### config.mk
export PLATFORM = asap7
export DESIGN_NAME = nerv_wb_bridge
export DESIGN_NICKNAME = d
export VERILOG_FILES = /design/src/rtl/nerv_wb_bridge_pkg.sv /design/src/rtl/nerv_wb_channel.sv /design/src/rtl/nerv_wb_bridge.sv
export SDC_FILE = /design/constraint.sdc
export NUM_CORES = 1
export LEC_CHECK = 0
export BUFFER_PORTS_ARGS = -buffer_cell BUFx3_ASAP7_75t_R
export CORE_MARGIN = 1
export CORE_UTILIZATION = 45
export CORNER = WC
export DETAILED_ROUTE_END_ITERATION = 8
export PLACE_DENSITY_LB_ADDON = 0.3
export SLEW_MARGIN = 40
export SYNTH_ARGS = -nofsm -noshare
export SYNTH_HDL_FRONTEND = slang
export SYNTH_SLANG_ARGS = --single-unit
### constraint.sdc
# times in ps, capacitances in fF
create_clock -name clk_core -period 384 [get_ports clk_core]
set_clock_uncertainty 15 [all_clocks]
set_input_delay 76.8 -clock clk_core [delete_from_list [all_inputs] [get_ports clk_core]]
set_output_delay 76.8 -clock clk_core [all_outputs]
set_load 5 [all_outputs]
### src/rtl/nerv_wb_bridge_pkg.sv
// Shared types and constants for the nerv core to Wishbone bridge.
package nerv_wb_bridge_pkg;

  typedef enum logic [0:0] {
    IDLE = 1'b0,
    BUSY = 1'b1
  } bridge_state_t;

  localparam logic [31:0] NOP_INSTR = 32'h0000_0013;

  typedef struct packed {
    logic [31:0] addr;
    logic [31:0] wdata;
    logic [3:0]  wstrb;
    logic        we;
  } wb_req_t;

  // A request with no byte strobes is a read.
  function automatic wb_req_t make_req(input logic [31:0] addr,
                                       input logic [31:0] wdata,
                                       input logic [3:0]  wstrb);
    wb_req_t req;
    req.addr  = addr;
    req.wdata = wdata;
    req.wstrb = wstrb;
    req.we    = |wstrb;
    return req;
  endfunction

endpackage

### src/rtl/nerv_wb_channel.sv
// One Wishbone channel of the bridge: request register, strobe/done tracking
// and read-data latch.
module nerv_wb_channel
  import nerv_wb_bridge_pkg::*;
#(
  parameter logic [31:0] RESET_RDATA   = 32'h0000_0000,
  parameter logic [31:0] TIMEOUT_RDATA = 32'h0000_0000
) (
  input  logic        clk,
  input  logic        rst,
  input  logic        launch,
  input  wb_req_t     req_in,
  input  logic        ack,
  input  logic [31:0] rdata_in,
  input  logic        force_done,
  output logic        done,
  output logic        cyc,
  output logic        stb,
  output wb_req_t     req,
  output logic [31:0] rdata
);

  wb_req_t     req_r;
  logic        stb_r;
  logic        done_r;
  logic [31:0] rdata_r;

  // Request capture, strobe lifetime and read-data latch; an ack beats a forced completion.
  always_ff @(posedge clk) begin
    if (rst) begin
      req_r   <= '0;
      stb_r   <= 1'b0;
      done_r  <= 1'b1;
      rdata_r <= RESET_RDATA;
    end else if (launch) begin
      req_r   <= req_in;
      stb_r   <= 1'b1;
      done_r  <= 1'b0;
    end else if (stb_r && ack) begin
      stb_r  <= 1'b0;
      done_r <= 1'b1;
      if (!req_r.we) begin
        rdata_r <= rdata_in;
      end
    end else if (stb_r && force_done) begin
      stb_r  <= 1'b0;
      done_r <= 1'b1;
      if (!req_r.we) begin
        rdata_r <= TIMEOUT_RDATA;
      end
    end
  end

  // Done means "no longer outstanding after this edge", so same-cycle acks end BUSY.
  assign done  = done_r | (stb_r & (ack | force_done));
  assign cyc   = stb_r;
  assign stb   = stb_r;
  assign req   = req_r;
  assign rdata = rdata_r;

endmodule

### src/rtl/nerv_wb_bridge.sv
// Ack-driven bridge from the nerv fixed-latency memory ports to the
// instruction and data Wishbone buses. Optional ack timeout: WB_TIMEOUT_EN.
module nerv_wb_bridge
  import nerv_wb_bridge_pkg::*;
#(
  parameter int unsigned TIMEOUT_CYCLES = 1024,
  parameter logic [31:0] RESET_INSTR    = NOP_INSTR,
  parameter logic [31:0] TIMEOUT_RDATA  = 32'h0000_0000
) (
  input  logic        clk_core,
  input  logic        rst_core,
  input  logic [31:0] imem_addr_i,
  output logic [31:0] imem_data_o,
  input  logic        dmem_valid_i,
  input  logic [31:0] dmem_addr_i,
  input  logic [3:0]  dmem_wstrb_i,
  input  logic [31:0] dmem_wdata_i,
  output logic [31:0] dmem_rdata_o,
  output logic        stall_o,
  output logic        core_cyc_o,
  output logic        core_stb_o,
  output logic        core_we_o,
  output logic [3:0]  core_wstrb_o,
  output logic [31:0] core_addr_o,
  output logic [31:0] core_data_o,
  input  logic [31:0] core_data_i,
  input  logic        core_ack_i,
  output logic        data_mem_cyc_o,
  output logic        data_mem_stb_o,
  output logic        data_mem_we_o,
  output logic [3:0]  data_mem_wstrb_o,
  output logic [31:0] data_mem_addr_o,
  output logic [31:0] data_mem_data_o,
  input  logic [31:0] data_mem_data_i,
  input  logic        data_mem_ack_i,
  output logic        err_o
);

  bridge_state_t state_r;
  bridge_state_t state_next_s;
  logic          launch_i_s;
  logic          launch_d_s;
  logic          i_done_s;
  logic          d_done_s;
  logic          force_done_s;
  wb_req_t       i_req_s;
  wb_req_t       d_req_s;

  // Bridge state register.
  always_ff @(posedge clk_core) begin
    if (rst_core) begin
      state_r <= IDLE;
    end else begin
      state_r <= state_next_s;
    end
  end

  // Launch every request from IDLE; leave BUSY once both channels have finished.
  always_comb begin
    state_next_s = state_r;
    launch_i_s   = 1'b0;
    launch_d_s   = 1'b0;
    case (state_r)
      IDLE: begin
        launch_i_s   = 1'b1;
        launch_d_s   = dmem_valid_i;
        state_next_s = BUSY;
      end
      BUSY: begin
        if (i_done_s && d_done_s) begin
          state_next_s = IDLE;
        end else begin
          state_next_s = BUSY;
        end
      end
      default: begin
        state_next_s = IDLE;
      end
    endcase
  end

`ifdef WB_TIMEOUT_EN
  localparam logic [15:0] TIMEOUT_LAST = 16'(TIMEOUT_CYCLES - 1);

  logic [15:0] wait_cnt_r;
  logic        err_r;

  // Cycles spent in the current BUSY period.
  always_ff @(posedge clk_core) begin
    if (rst_core) begin
      wait_cnt_r <= 16'd0;
    end else if (state_r == IDLE) begin
      wait_cnt_r <= 16'd0;
    end else begin
      wait_cnt_r <= wait_cnt_r + 16'd1;
    end
  end

  assign force_done_s = (state_r == BUSY) && (wait_cnt_r == TIMEOUT_LAST);

  // Sticky error: set only if some channel was still unacked when forced.
  always_ff @(posedge clk_core) begin
    if (rst_core) begin
      err_r <= 1'b0;
    end else if (force_done_s && ((core_stb_o && !core_ack_i) ||
                                  (data_mem_stb_o && !data_mem_ack_i))) begin
      err_r <= 1'b1;
    end
  end

  assign err_o = err_r;
`else
  assign force_done_s = 1'b0;
  assign err_o        = 1'b0;
`endif

  nerv_wb_channel #(
    .RESET_RDATA   (RESET_INSTR),
    .TIMEOUT_RDATA (TIMEOUT_RDATA)
  ) u_ichan (
    .clk        (clk_core),
    .rst        (rst_core),
    .launch     (launch_i_s),
    .req_in     (make_req(imem_addr_i, 32'h0000_0000, 4'h0)),
    .ack        (core_ack_i),
    .rdata_in   (core_data_i),
    .force_done (force_done_s),
    .done       (i_done_s),
    .cyc        (core_cyc_o),
    .stb        (core_stb_o),
    .req        (i_req_s),
    .rdata      (imem_data_o)
  );

  nerv_wb_channel #(
    .RESET_RDATA   (32'h0000_0000),
    .TIMEOUT_RDATA (TIMEOUT_RDATA)
  ) u_dchan (
    .clk        (clk_core),
    .rst        (rst_core),
    .launch     (launch_d_s),
    .req_in     (make_req(dmem_addr_i, dmem_wdata_i, dmem_wstrb_i)),
    .ack        (data_mem_ack_i),
    .rdata_in   (data_mem_data_i),
    .force_done (force_done_s),
    .done       (d_done_s),
    .cyc        (data_mem_cyc_o),
    .stb        (data_mem_stb_o),
    .req        (d_req_s),
    .rdata      (dmem_rdata_o)
  );

  // The instruction channel is built with zero write fields, so these stay 0.
  assign core_addr_o      = i_req_s.addr;
  assign core_we_o        = i_req_s.we;
  assign core_wstrb_o     = i_req_s.wstrb;
  assign core_data_o      = i_req_s.wdata;
  assign data_mem_addr_o  = d_req_s.addr;
  assign data_mem_we_o    = d_req_s.we;
  assign data_mem_wstrb_o = d_req_s.wstrb;
  assign data_mem_data_o  = d_req_s.wdata;
  assign stall_o          = (state_r == BUSY);

endmodule

==> flow_summary.toml, run 1 <==
[global_route]
grt_use_total_pct = 9.89
grt_pass1_vias = 8281
grt_max_degree = 72
grt_pass1_wl_um = 4130
overflow = 0

[floorplanning]
die_w_um = 18.0
die_area_sq_um = 325
die_y_um = 18.0
pin_count = 377
initial_core_util_pct = 45.3
core-area_sq_um = 255
core.rowCount = 59

[power]
power_density_mw_per_mm2 = 7580
p_leak_uw = 2.08
ir_drop_uv = 3290

[synth]
synth-seq-cells = 170
synth_top_area_share_pct = 42.9
syn_area_sq_um = 115
syn-mean-instance-area_sq_um = 0.120
synth_area_leader_cell = "DFFHQNx1"
yosys-top-cells-area = "DFFHQNx1 43%, BUFx2 14%, OA211x2 13%"
yosysUniqueCellTypes = 26
synth_most_common_cell = "BUFx2"
yosysWarnings = 1
yosysSeqAreaShare_pct = 42.9
ys_async_sr_fraction_pct = 0
synthTopCellsByCount = "223 x BUFx2, 200 x INVx1, 170 x DFFHQNx1"
synthCells = 958
synth_ff_type = "DFFHQNx1"

[hold_path]
hold_class = "primary input to flop"

[clock_tree]
clk_pin_slew_ps = 28
clkLatencyLatePin_ps = 126
cts-htree-levels = 4
clock-sinks = 170
clockRootBuffer = "BUFx4"
cts_tree = "built"
cts_buffer_depth = 2
cts_buffers = 17

[setup_path]
cp_max_fo = 4
reg2reg_setup_slack_ps = 7
required_ps = 292
cp-startpoint = "u_dchan.cyc$_SDFFE_PP0P_"
slowest_stage = "DFFHQNx1"
cp.arrival_ps = 296
endpoint_kind = "output pin"
rr_startpoint = "stall_o$_SDFF_PP0_"
path_class = "flop to output pin"
start_kind = "flop"
cp_slowest_stage_delay_ps = 91
r2r_cells = 6
path_cells = "INVx2 -> BUFx12f"
endpoint = "data_mem_stb_o"
reg2reg_to = "u_dchan.req[61]$_SDFFE_PP0P_"

[timing]
min_period_over_period_pct = 101
worst_slew_pin_slew_ps = 157
setup_ws_ps = -4.27
period_minus_slack_ps = 388
fmax_mhz = 2580
grt_setup_unrepaired = "true"
hold_viol_final = 0
finalMaxSlewViolations = 0
setup_viol = 3
slew_headroom_pct = 51.0
tns_ps = -9.08

[detailed_routing]
drt_wl_total_um = 2770
wl_per_cell_um = 2.07
first_pass_iters = 3
antenna_left = 0
viasPerCell = 6.53
vias = 8732
drc = 0
dr.first_iter.drc_count = 171

[run]
cap_violations = 0

[finish]
area_delta_synth_final_pct = 29.5
drive_above_1_share_pct = 55.6
layout.nets = 1378
num_antenna_cells = 0
nFillCells = 1280
final_area_sq_um = 149
multi_input_area_sq_um = 39.0
seq_area_sq_um = 49.6

[status]
violations = "setup timing"
status = "finished with violations"

[placement]
hpwlAfterDp_um = 1980
io_buffer_count = 338
gp_congestion = 0.556
postPlaceCellArea_sq_um = 136
==> cell families after synthesis <==
family          after synthesis  synth area share [%]
simple gates                171                  14.3
other cells                   1                0.0379
buf+inv                     441                  23.2
compound gates              175                  19.6
flops                       170                  42.9
==> flip-flops by register name, summed over array words and instances (netlist names) <==
register	count
u_ichan.done_r	1
stall_o	1
u_ichan.rdata	32
u_dchan.rdata	32
u_dchan.done_r	1
u_dchan.cyc	1
u_ichan.req	32
u_ichan.cyc	1
u_dchan.req	69
==> critical path: cells and delay by family, from the launching register on <==
kind                   cells  cell delay [ps]
DFF                        1               91
buffers and inverters      2               78
==> layout make-up <==
class,instances,area share [%]
Multi-Input combinational cell,346,26.1
Inverter,203,6.03
Timing Repair Buffer,433,26.8
Tie cell,38,1.11
Tap cell,118,2.30
Sequential cell,170,33.2
Clock buffer,21,3.27
Clock inverter,9,1.23
==> layout by cell type (no fill, tap or decap), drive strengths merged, types with 2 or more instances in the layout <==
cell       n
AO31       3
OR2       68
TIELO     38
DFFHQN   170
AO21       4
OA211    130
AND5      32
INV      208
AND2       2
OAI21      2
BUF      454
OA21       3
CKINVDC    4
AOI211    32
NAND2     33
OR4       33
==> layer usage <==
metal	track usage (%)	vias to the layer above	wire length, um
M3	17.8	654	1220
M7	0	-	0
M4	5.69	221	370
M6	0	0	0
M1	-	3412	-
M2	21.6	4445	1000
M5	3.94	0	178
==> worst min-delay path by stage <==
stage                                              start                             end  slack [ps]  cells past startpoint
after floorplan           u_dchan.rdata[22]$_SDFFE_PP0P_  u_dchan.rdata[22]$_SDFFE_PP0P_          68                      1
after global placement    u_dchan.rdata[29]$_SDFFE_PP0P_  u_dchan.rdata[29]$_SDFFE_PP0P_          70                      1
after detailed placement  u_dchan.rdata[29]$_SDFFE_PP0P_  u_dchan.rdata[29]$_SDFFE_PP0P_          70                      1
after CTS                                     core_ack_i   u_ichan.rdata[4]$_SDFFE_PP1P_         0.7                      3
after global routing                     imem_addr_i[20]    u_ichan.req[57]$_SDFFE_PP0N_        0.01                      3
final                                     core_data_i[0]   u_ichan.rdata[0]$_SDFFE_PP1P_           6                      3
==> power breakdown <==
part	internal [uW]	total, uW	switching (uW)
Combinational	127	269	141
Clock	228	401	173
Sequential	451	464	12.1
Total	805	1130	326
==> metrics by stage <==
| stage | util [%] | hold slack (ps) | total power [uW] | instances | setup WS, ps |
|---|---|---|---|---|---|
| after floorplan | - | 67.9 | 668 | 995 | 1.35 |
| after detailed placement | 53.6 | 69.7 | 729 | 1248 | 28.9 |
| after global placement | 53.3 | 70.5 | 726 | 1243 | 19.2 |
| final | 58.7 | 5.98 | 1130 | 1338 | -4.27 |
| after global routing | 58.7 | 0.00971 | 1160 | 1338 | -15.0 |
| after CTS | 57.8 | 0.679 | 1130 | 1320 | -13.2 |
==> what timing repair did <==
action | CTS | global route
resized for setup | 15 | 14
setup endpoints to repair | 5 | 89
hold endpoints to repair | 44 | 13
hold buffers | 33 | 12
setup buffers | 7 | 2
cloned | 2 | 4
Note: power is estimated with default switching activity, not from simulation.
==> inputs of run 2 (changes only) <==
==> constraint.sdc (replaced) <==
# times in ps, capacitances in fF
create_clock -name clk_core -period 384 [get_ports clk_core]
set_clock_uncertainty 15 [all_clocks]
set_input_delay 38.4 -clock clk_core [delete_from_list [all_inputs] [get_ports clk_core]]
set_output_delay 38.4 -clock clk_core [all_outputs]
set_load 5 [all_outputs]
==> flow_summary.toml, run 2 (synthesis gave the netlist of run 1 again) <==
[status]
status = "complete, no violations"

[global_route]
overflow = 0
grt_pass1_wl_um = 4560
grt_pass1_vias = 9558
grt_use_total_pct = 10.7
grt_max_degree = 72

[timing]
tns_ps = 0
finalMaxSlewViolations = 0
min_period_over_period_pct = 98.5
setup_ws_ps = 5.60
setup_viol = 0
fmax_mhz = 2640
slew_headroom_pct = 47.0
grt_setup_unrepaired = "false"
hold_viol_final = 0
worst_slew_pin_slew_ps = 170
period_minus_slack_ps = 378

[floorplanning]
initial_core_util_pct = 45.3
core-area_sq_um = 255
die_w_um = 18.0
die_y_um = 18.0
core.rowCount = 59
die_area_sq_um = 325
pin_count = 377

[finish]
largest_reg_flops = 69
layout.nets = 1688
final-instance-count-excl-fill = 1649
drive_above_1_share_pct = 64.6
final_cell_mix = "379 x BUFx2, 340 x BUFx3, 198 x INVx1, 169 x DFFHQNx1, 130 x OA211x2"
num_antenna_cells = 0
seq_area_sq_um = 49.6
area_delta_synth_final_pct = 47.2
nFillCells = 1123
multi_input_area_sq_um = 39.1
mostFrequentLayoutCell = "BUFx2"

[placement]
place_ws_ps = 24.8
io_buffer_count = 338
dp_cells = 1241
hpwlAfterDp_um = 1930
gp_congestion = 0.564

[power]
switchingPower_uw = 343
internal-power_uw = 770
pwr-share-clk_pct = 30.4
p_leak_uw = 2.31
ir_drop_uv = 3620
p_comb_share_pct = 28.0
switching_share_pct = 30.7
power_density_mw_per_mm2 = 6560
seqPwrFrac_pct = 41.6
finalPower_uw = 1120

[setup_path]
slowest_stage = "DFFHQNx2"
cp.arrival_ps = 461
path_class = "flop to flop"
cp_slowest_stage_delay_ps = 101
required_ps = 467
reg2reg_setup_slack_ps = 6
start_kind = "flop"
endpoint_kind = "flop"
cp_max_fo = 27
path_cells = "BUFx3 -> AND2x4 -> OR4x2 -> BUFx12f -> AOI211x1"

[detailed_routing]
wl_m4_um = 422
wl_per_cell_um = 1.94
dr.first_iter.drc_count = 235
antenna_left = 0
m2_length_um = 1070
first_pass_iters = 4
drt_wl_total_um = 3210
viasPerCell = 6.27
vias = 10300
drc = 0
wl_m3_um = 1540

[clock_tree]
clockRootBuffer = "BUFx4"
clock-sinks = 170
cts_buffers = 17
cts_tree = "built"
cts_buffer_depth = 2
cts-htree-levels = 4
clkLatencyLatePin_ps = 124
clk_pin_slew_ps = 26

[run]
cap_violations = 0

[hold_path]
hold_class = "primary input to flop"
## run 2: critical path: cells and delay by family (launching register included)
family                 cells  cell delay [ps]
and+or+nand+nor            2              111
AOI/OAI and AO/OA          1               29
DFF                        1              101
buffers and inverters      2               83
## run 2: worst paths after layout
path | start | end | cells after the start
max | stall_o$_SDFF_PP0_ | u_dchan.rdata[2]$_SDFFE_PP0P_ | 5
min | data_mem_data_i[25] | u_dchan.rdata[25]$_SDFFE_PP0P_ | 5
max reg2reg | stall_o$_SDFF_PP0_ | u_dchan.rdata[2]$_SDFFE_PP0P_ | 5
min reg2reg | u_dchan.rdata[25]$_SDFFE_PP0P_ | u_dchan.rdata[25]$_SDFFE_PP0P_ | 1
## run 2: what timing repair did
item | in CTS | in global routing
endpoints found under the hold margin | 169 | 63
setup buffers | 6 | 2
cloned | 1 | 4
resized for setup | 8 | 13
hold buffers | 256 | 108
endpoints found under the setup margin | 3 | 75
## run 2: power by group through the flow
stage	combinational (uW)	clock [uW]	sequential [uW]
CTS	289	342	464
floorplan	192	0	477
global route	323	354	465
finish	312	339	464
global placement	247	0	478
detailed placement	248	0	478
## run 2: area by class of cell
type / count / share of cell area [%]
repair buffers: 743 / 36.2
flip-flops and latches: 170 / 29.2
multi-input cells: 346 / 23.0
inverters: 203 / 5.29
clock buffers: 18 / 2.05
well taps: 118 / 2.03
clock inverters: 13 / 1.29
tie cells: 38 / 0.978
## run 2: routing by layer
layer / up-vias / global-route usage [%] / share of wire, %
M6: 0 / 0 / 0
M7: - / 0 / 0
M4: 216 / 5.04 / 13
M2: 5256 / 22.8 / 33
M1: 4033 / - / -
M5: 0 / 3.91 / 5.4
M3: 839 / 20.9 / 48
## run 2: metrics by stage
| step | hold WS [ps] | cell area [sq um] | util [%] |
|---|---|---|---|
| finish | 3.78 | 170 | 66.7 |
| detailed placement | 69.7 | 136 | 53.2 |
| floorplan | 62.1 | 117 | - |
| global route | 0.790 | 170 | 66.7 |
| CTS | -35.5 | 161 | 63.1 |
| global placement | 70.5 | 135 | 53.1 |
==> inputs of run 3 (changes only) <==
- CTS_BUF_LIST: unset -> BUFx4_ASAP7_75t_R
==> flow_summary.toml, run 3 (synthesis gave the netlist of run 1 again) <==
[status]
status = "finished with violations"
violations = "setup timing"

[power]
p_comb_share_pct = 29.9
seqPwrFrac_pct = 45.6
power_density_mw_per_mm2 = 6180
pwr-share-clk_pct = 24.5
switchingPower_uw = 331
p_leak_uw = 2.20
switching_share_pct = 32.8
internal-power_uw = 676
ir_drop_uv = 2920

[hold_path]
min-delay-start = "dmem_wdata_i[25]"
whs_path_depth = 4
hold_class = "primary input to flop"

[placement]
io_buffer_count = 338
place_ws_ps = 24.8
hpwlAfterDp_um = 1930
gp_congestion = 0.564

[setup_path]
path_class = "flop to flop"
path_cells = "BUFx2 -> AND2x4 -> OR4x2 -> BUFx12f -> AOI211x1"
required_ps = 459
cp.arrival_ps = 466
start_kind = "flop"
reg2reg_setup_slack_ps = -7
slowest_stage = "DFFHQNx2"
rr_startpoint = "stall_o$_SDFF_PP0_"
endpoint_kind = "flop"
cp_slowest_stage_delay_ps = 107
r2r_cells = 5
cp-startpoint = "stall_o$_SDFF_PP0_"
cp_max_fo = 27

[run]
cap_violations = 0

[finish]
nFillCells = 1163
layout.nets = 1618
seq_area_sq_um = 49.6
final_cell_mix = "341 x BUFx3, 309 x BUFx2, 198 x INVx1, 169 x DFFHQNx1, 130 x OA211x2"
mostFrequentLayoutCell = "BUFx3"
final_util_pct = 64.1
multi_input_area_sq_um = 39.1
area_delta_synth_final_pct = 41.4
largest_reg_flops = 69
drive_above_1_share_pct = 62.9
num_antenna_cells = 0

[timing]
hold_viol_final = 0
setup_ws_ps = -6.56
slew_headroom_pct = 50.4
hold_ws_ps = 6.21
worst_slew_pin_slew_ps = 159
grt_setup_unrepaired = "true"
finalMaxSlewViolations = 0
tns_ps = -50.4
min_period_over_period_pct = 102
period_minus_slack_ps = 391
fmax_mhz = 2560
setup_viol = 22

[floorplanning]
core.rowCount = 59
core-area_sq_um = 255
die_w_um = 18.0
pin_count = 377
die_area_sq_um = 325
initial_core_util_pct = 45.3
die_y_um = 18.0

[clock_tree]
cts-htree-levels = 4
clockRootBuffer = "BUFx4"
cts_buffers = 17
clock-sinks = 170
clk_pin_slew_ps = 47
cts_tree = "built"
clkLatencyLatePin_ps = 114
cts_buffer_depth = 2

[detailed_routing]
wl_per_cell_um = 1.99
viasPerCell = 6.38
antenna_left = 0
drt_wl_total_um = 3140
drc = 0
dr.first_iter.drc_count = 182
first_pass_iters = 4
vias = 10100

[global_route]
grt_pass1_wl_um = 4530
grt_use_total_pct = 10.6
grt_pass1_vias = 9278
overflow = 0
grt_max_degree = 72
==> run 3: changes by cell type in the layout (fill, tap and decap cells not counted), sizes merged <==
cell / change
BUF: -71
INV: +1
==> run 3: per-layer routing <==
metal,up-vias,GRT usage [%],wire length (um)
M1,3893,-,-
M2,5111,22.8,1040
M3,846,20.7,1500
M4,225,4.97,424
M5,0,3.82,172
M6,0,0,0
M7,-,0,0
==> run 3: power by group through the flow <==
| stage | clock [uW] | combinational [uW] | sequential (uW) |
|---|---|---|---|
| final | 247 | 302 | 460 |
| after global routing | 260 | 312 | 462 |
| after CTS | 249 | 285 | 460 |
| after detailed placement | 0 | 248 | 478 |
| after global placement | 0 | 247 | 478 |
| after floorplan | 0 | 192 | 477 |
==> run 3: area by class of cell <==
| cell class | instances | share of cell area, % |
|---|---|---|
| Clock buffer | 17 | 1.06 |
| Clock inverter | 14 | 1.38 |
| Inverter | 203 | 5.51 |
| Multi-Input combinational cell | 346 | 24.0 |
| Sequential cell | 170 | 30.4 |
| Tap cell | 118 | 2.11 |
| Tie cell | 38 | 1.02 |
| Timing Repair Buffer | 673 | 34.6 |
==> run 3: worst paths after layout <==
path	end
worst max-delay path	u_dchan.rdata[10]$_SDFFE_PP0P_
worst min-delay path	u_dchan.req[30]$_SDFFE_PP0P_
worst max register to register	u_dchan.rdata[10]$_SDFFE_PP0P_
worst min register to register	u_dchan.rdata[25]$_SDFFE_PP0P_
==> run 3: timing repair <==
item / 4_1_cts / 5_1_grt
endpoints found under the setup margin: 3 / 83
gates cloned: 1 / 5
setup buffers: 2 / 3
pin swaps: 0 / 0
resized for setup: 8 / 16
hold buffers: 238 / 58
endpoints found under the hold margin: 169 / 58
==> run 3: critical path, delay by kind of cell (launching register included) <==
| family | cells | cell delay [ps] |
|---|---|---|
| AND/OR/NAND/NOR | 2 | 115 |
| flip-flops | 1 | 107 |
| buffers and inverters | 2 | 89 |
| AO/OA/AOI/OAI | 1 | 28 |
==> run 3: through the flow <==
step	instances	cell area, sq um	power [uW]
3_5_place_dp	1241	136	726
5_1_grt	1579	163	1030
4_1_cts	1512	157	994
3_3_place_gp	1239	135	724
6_report	1579	163	1010
2_1_floorplan	995	117	668
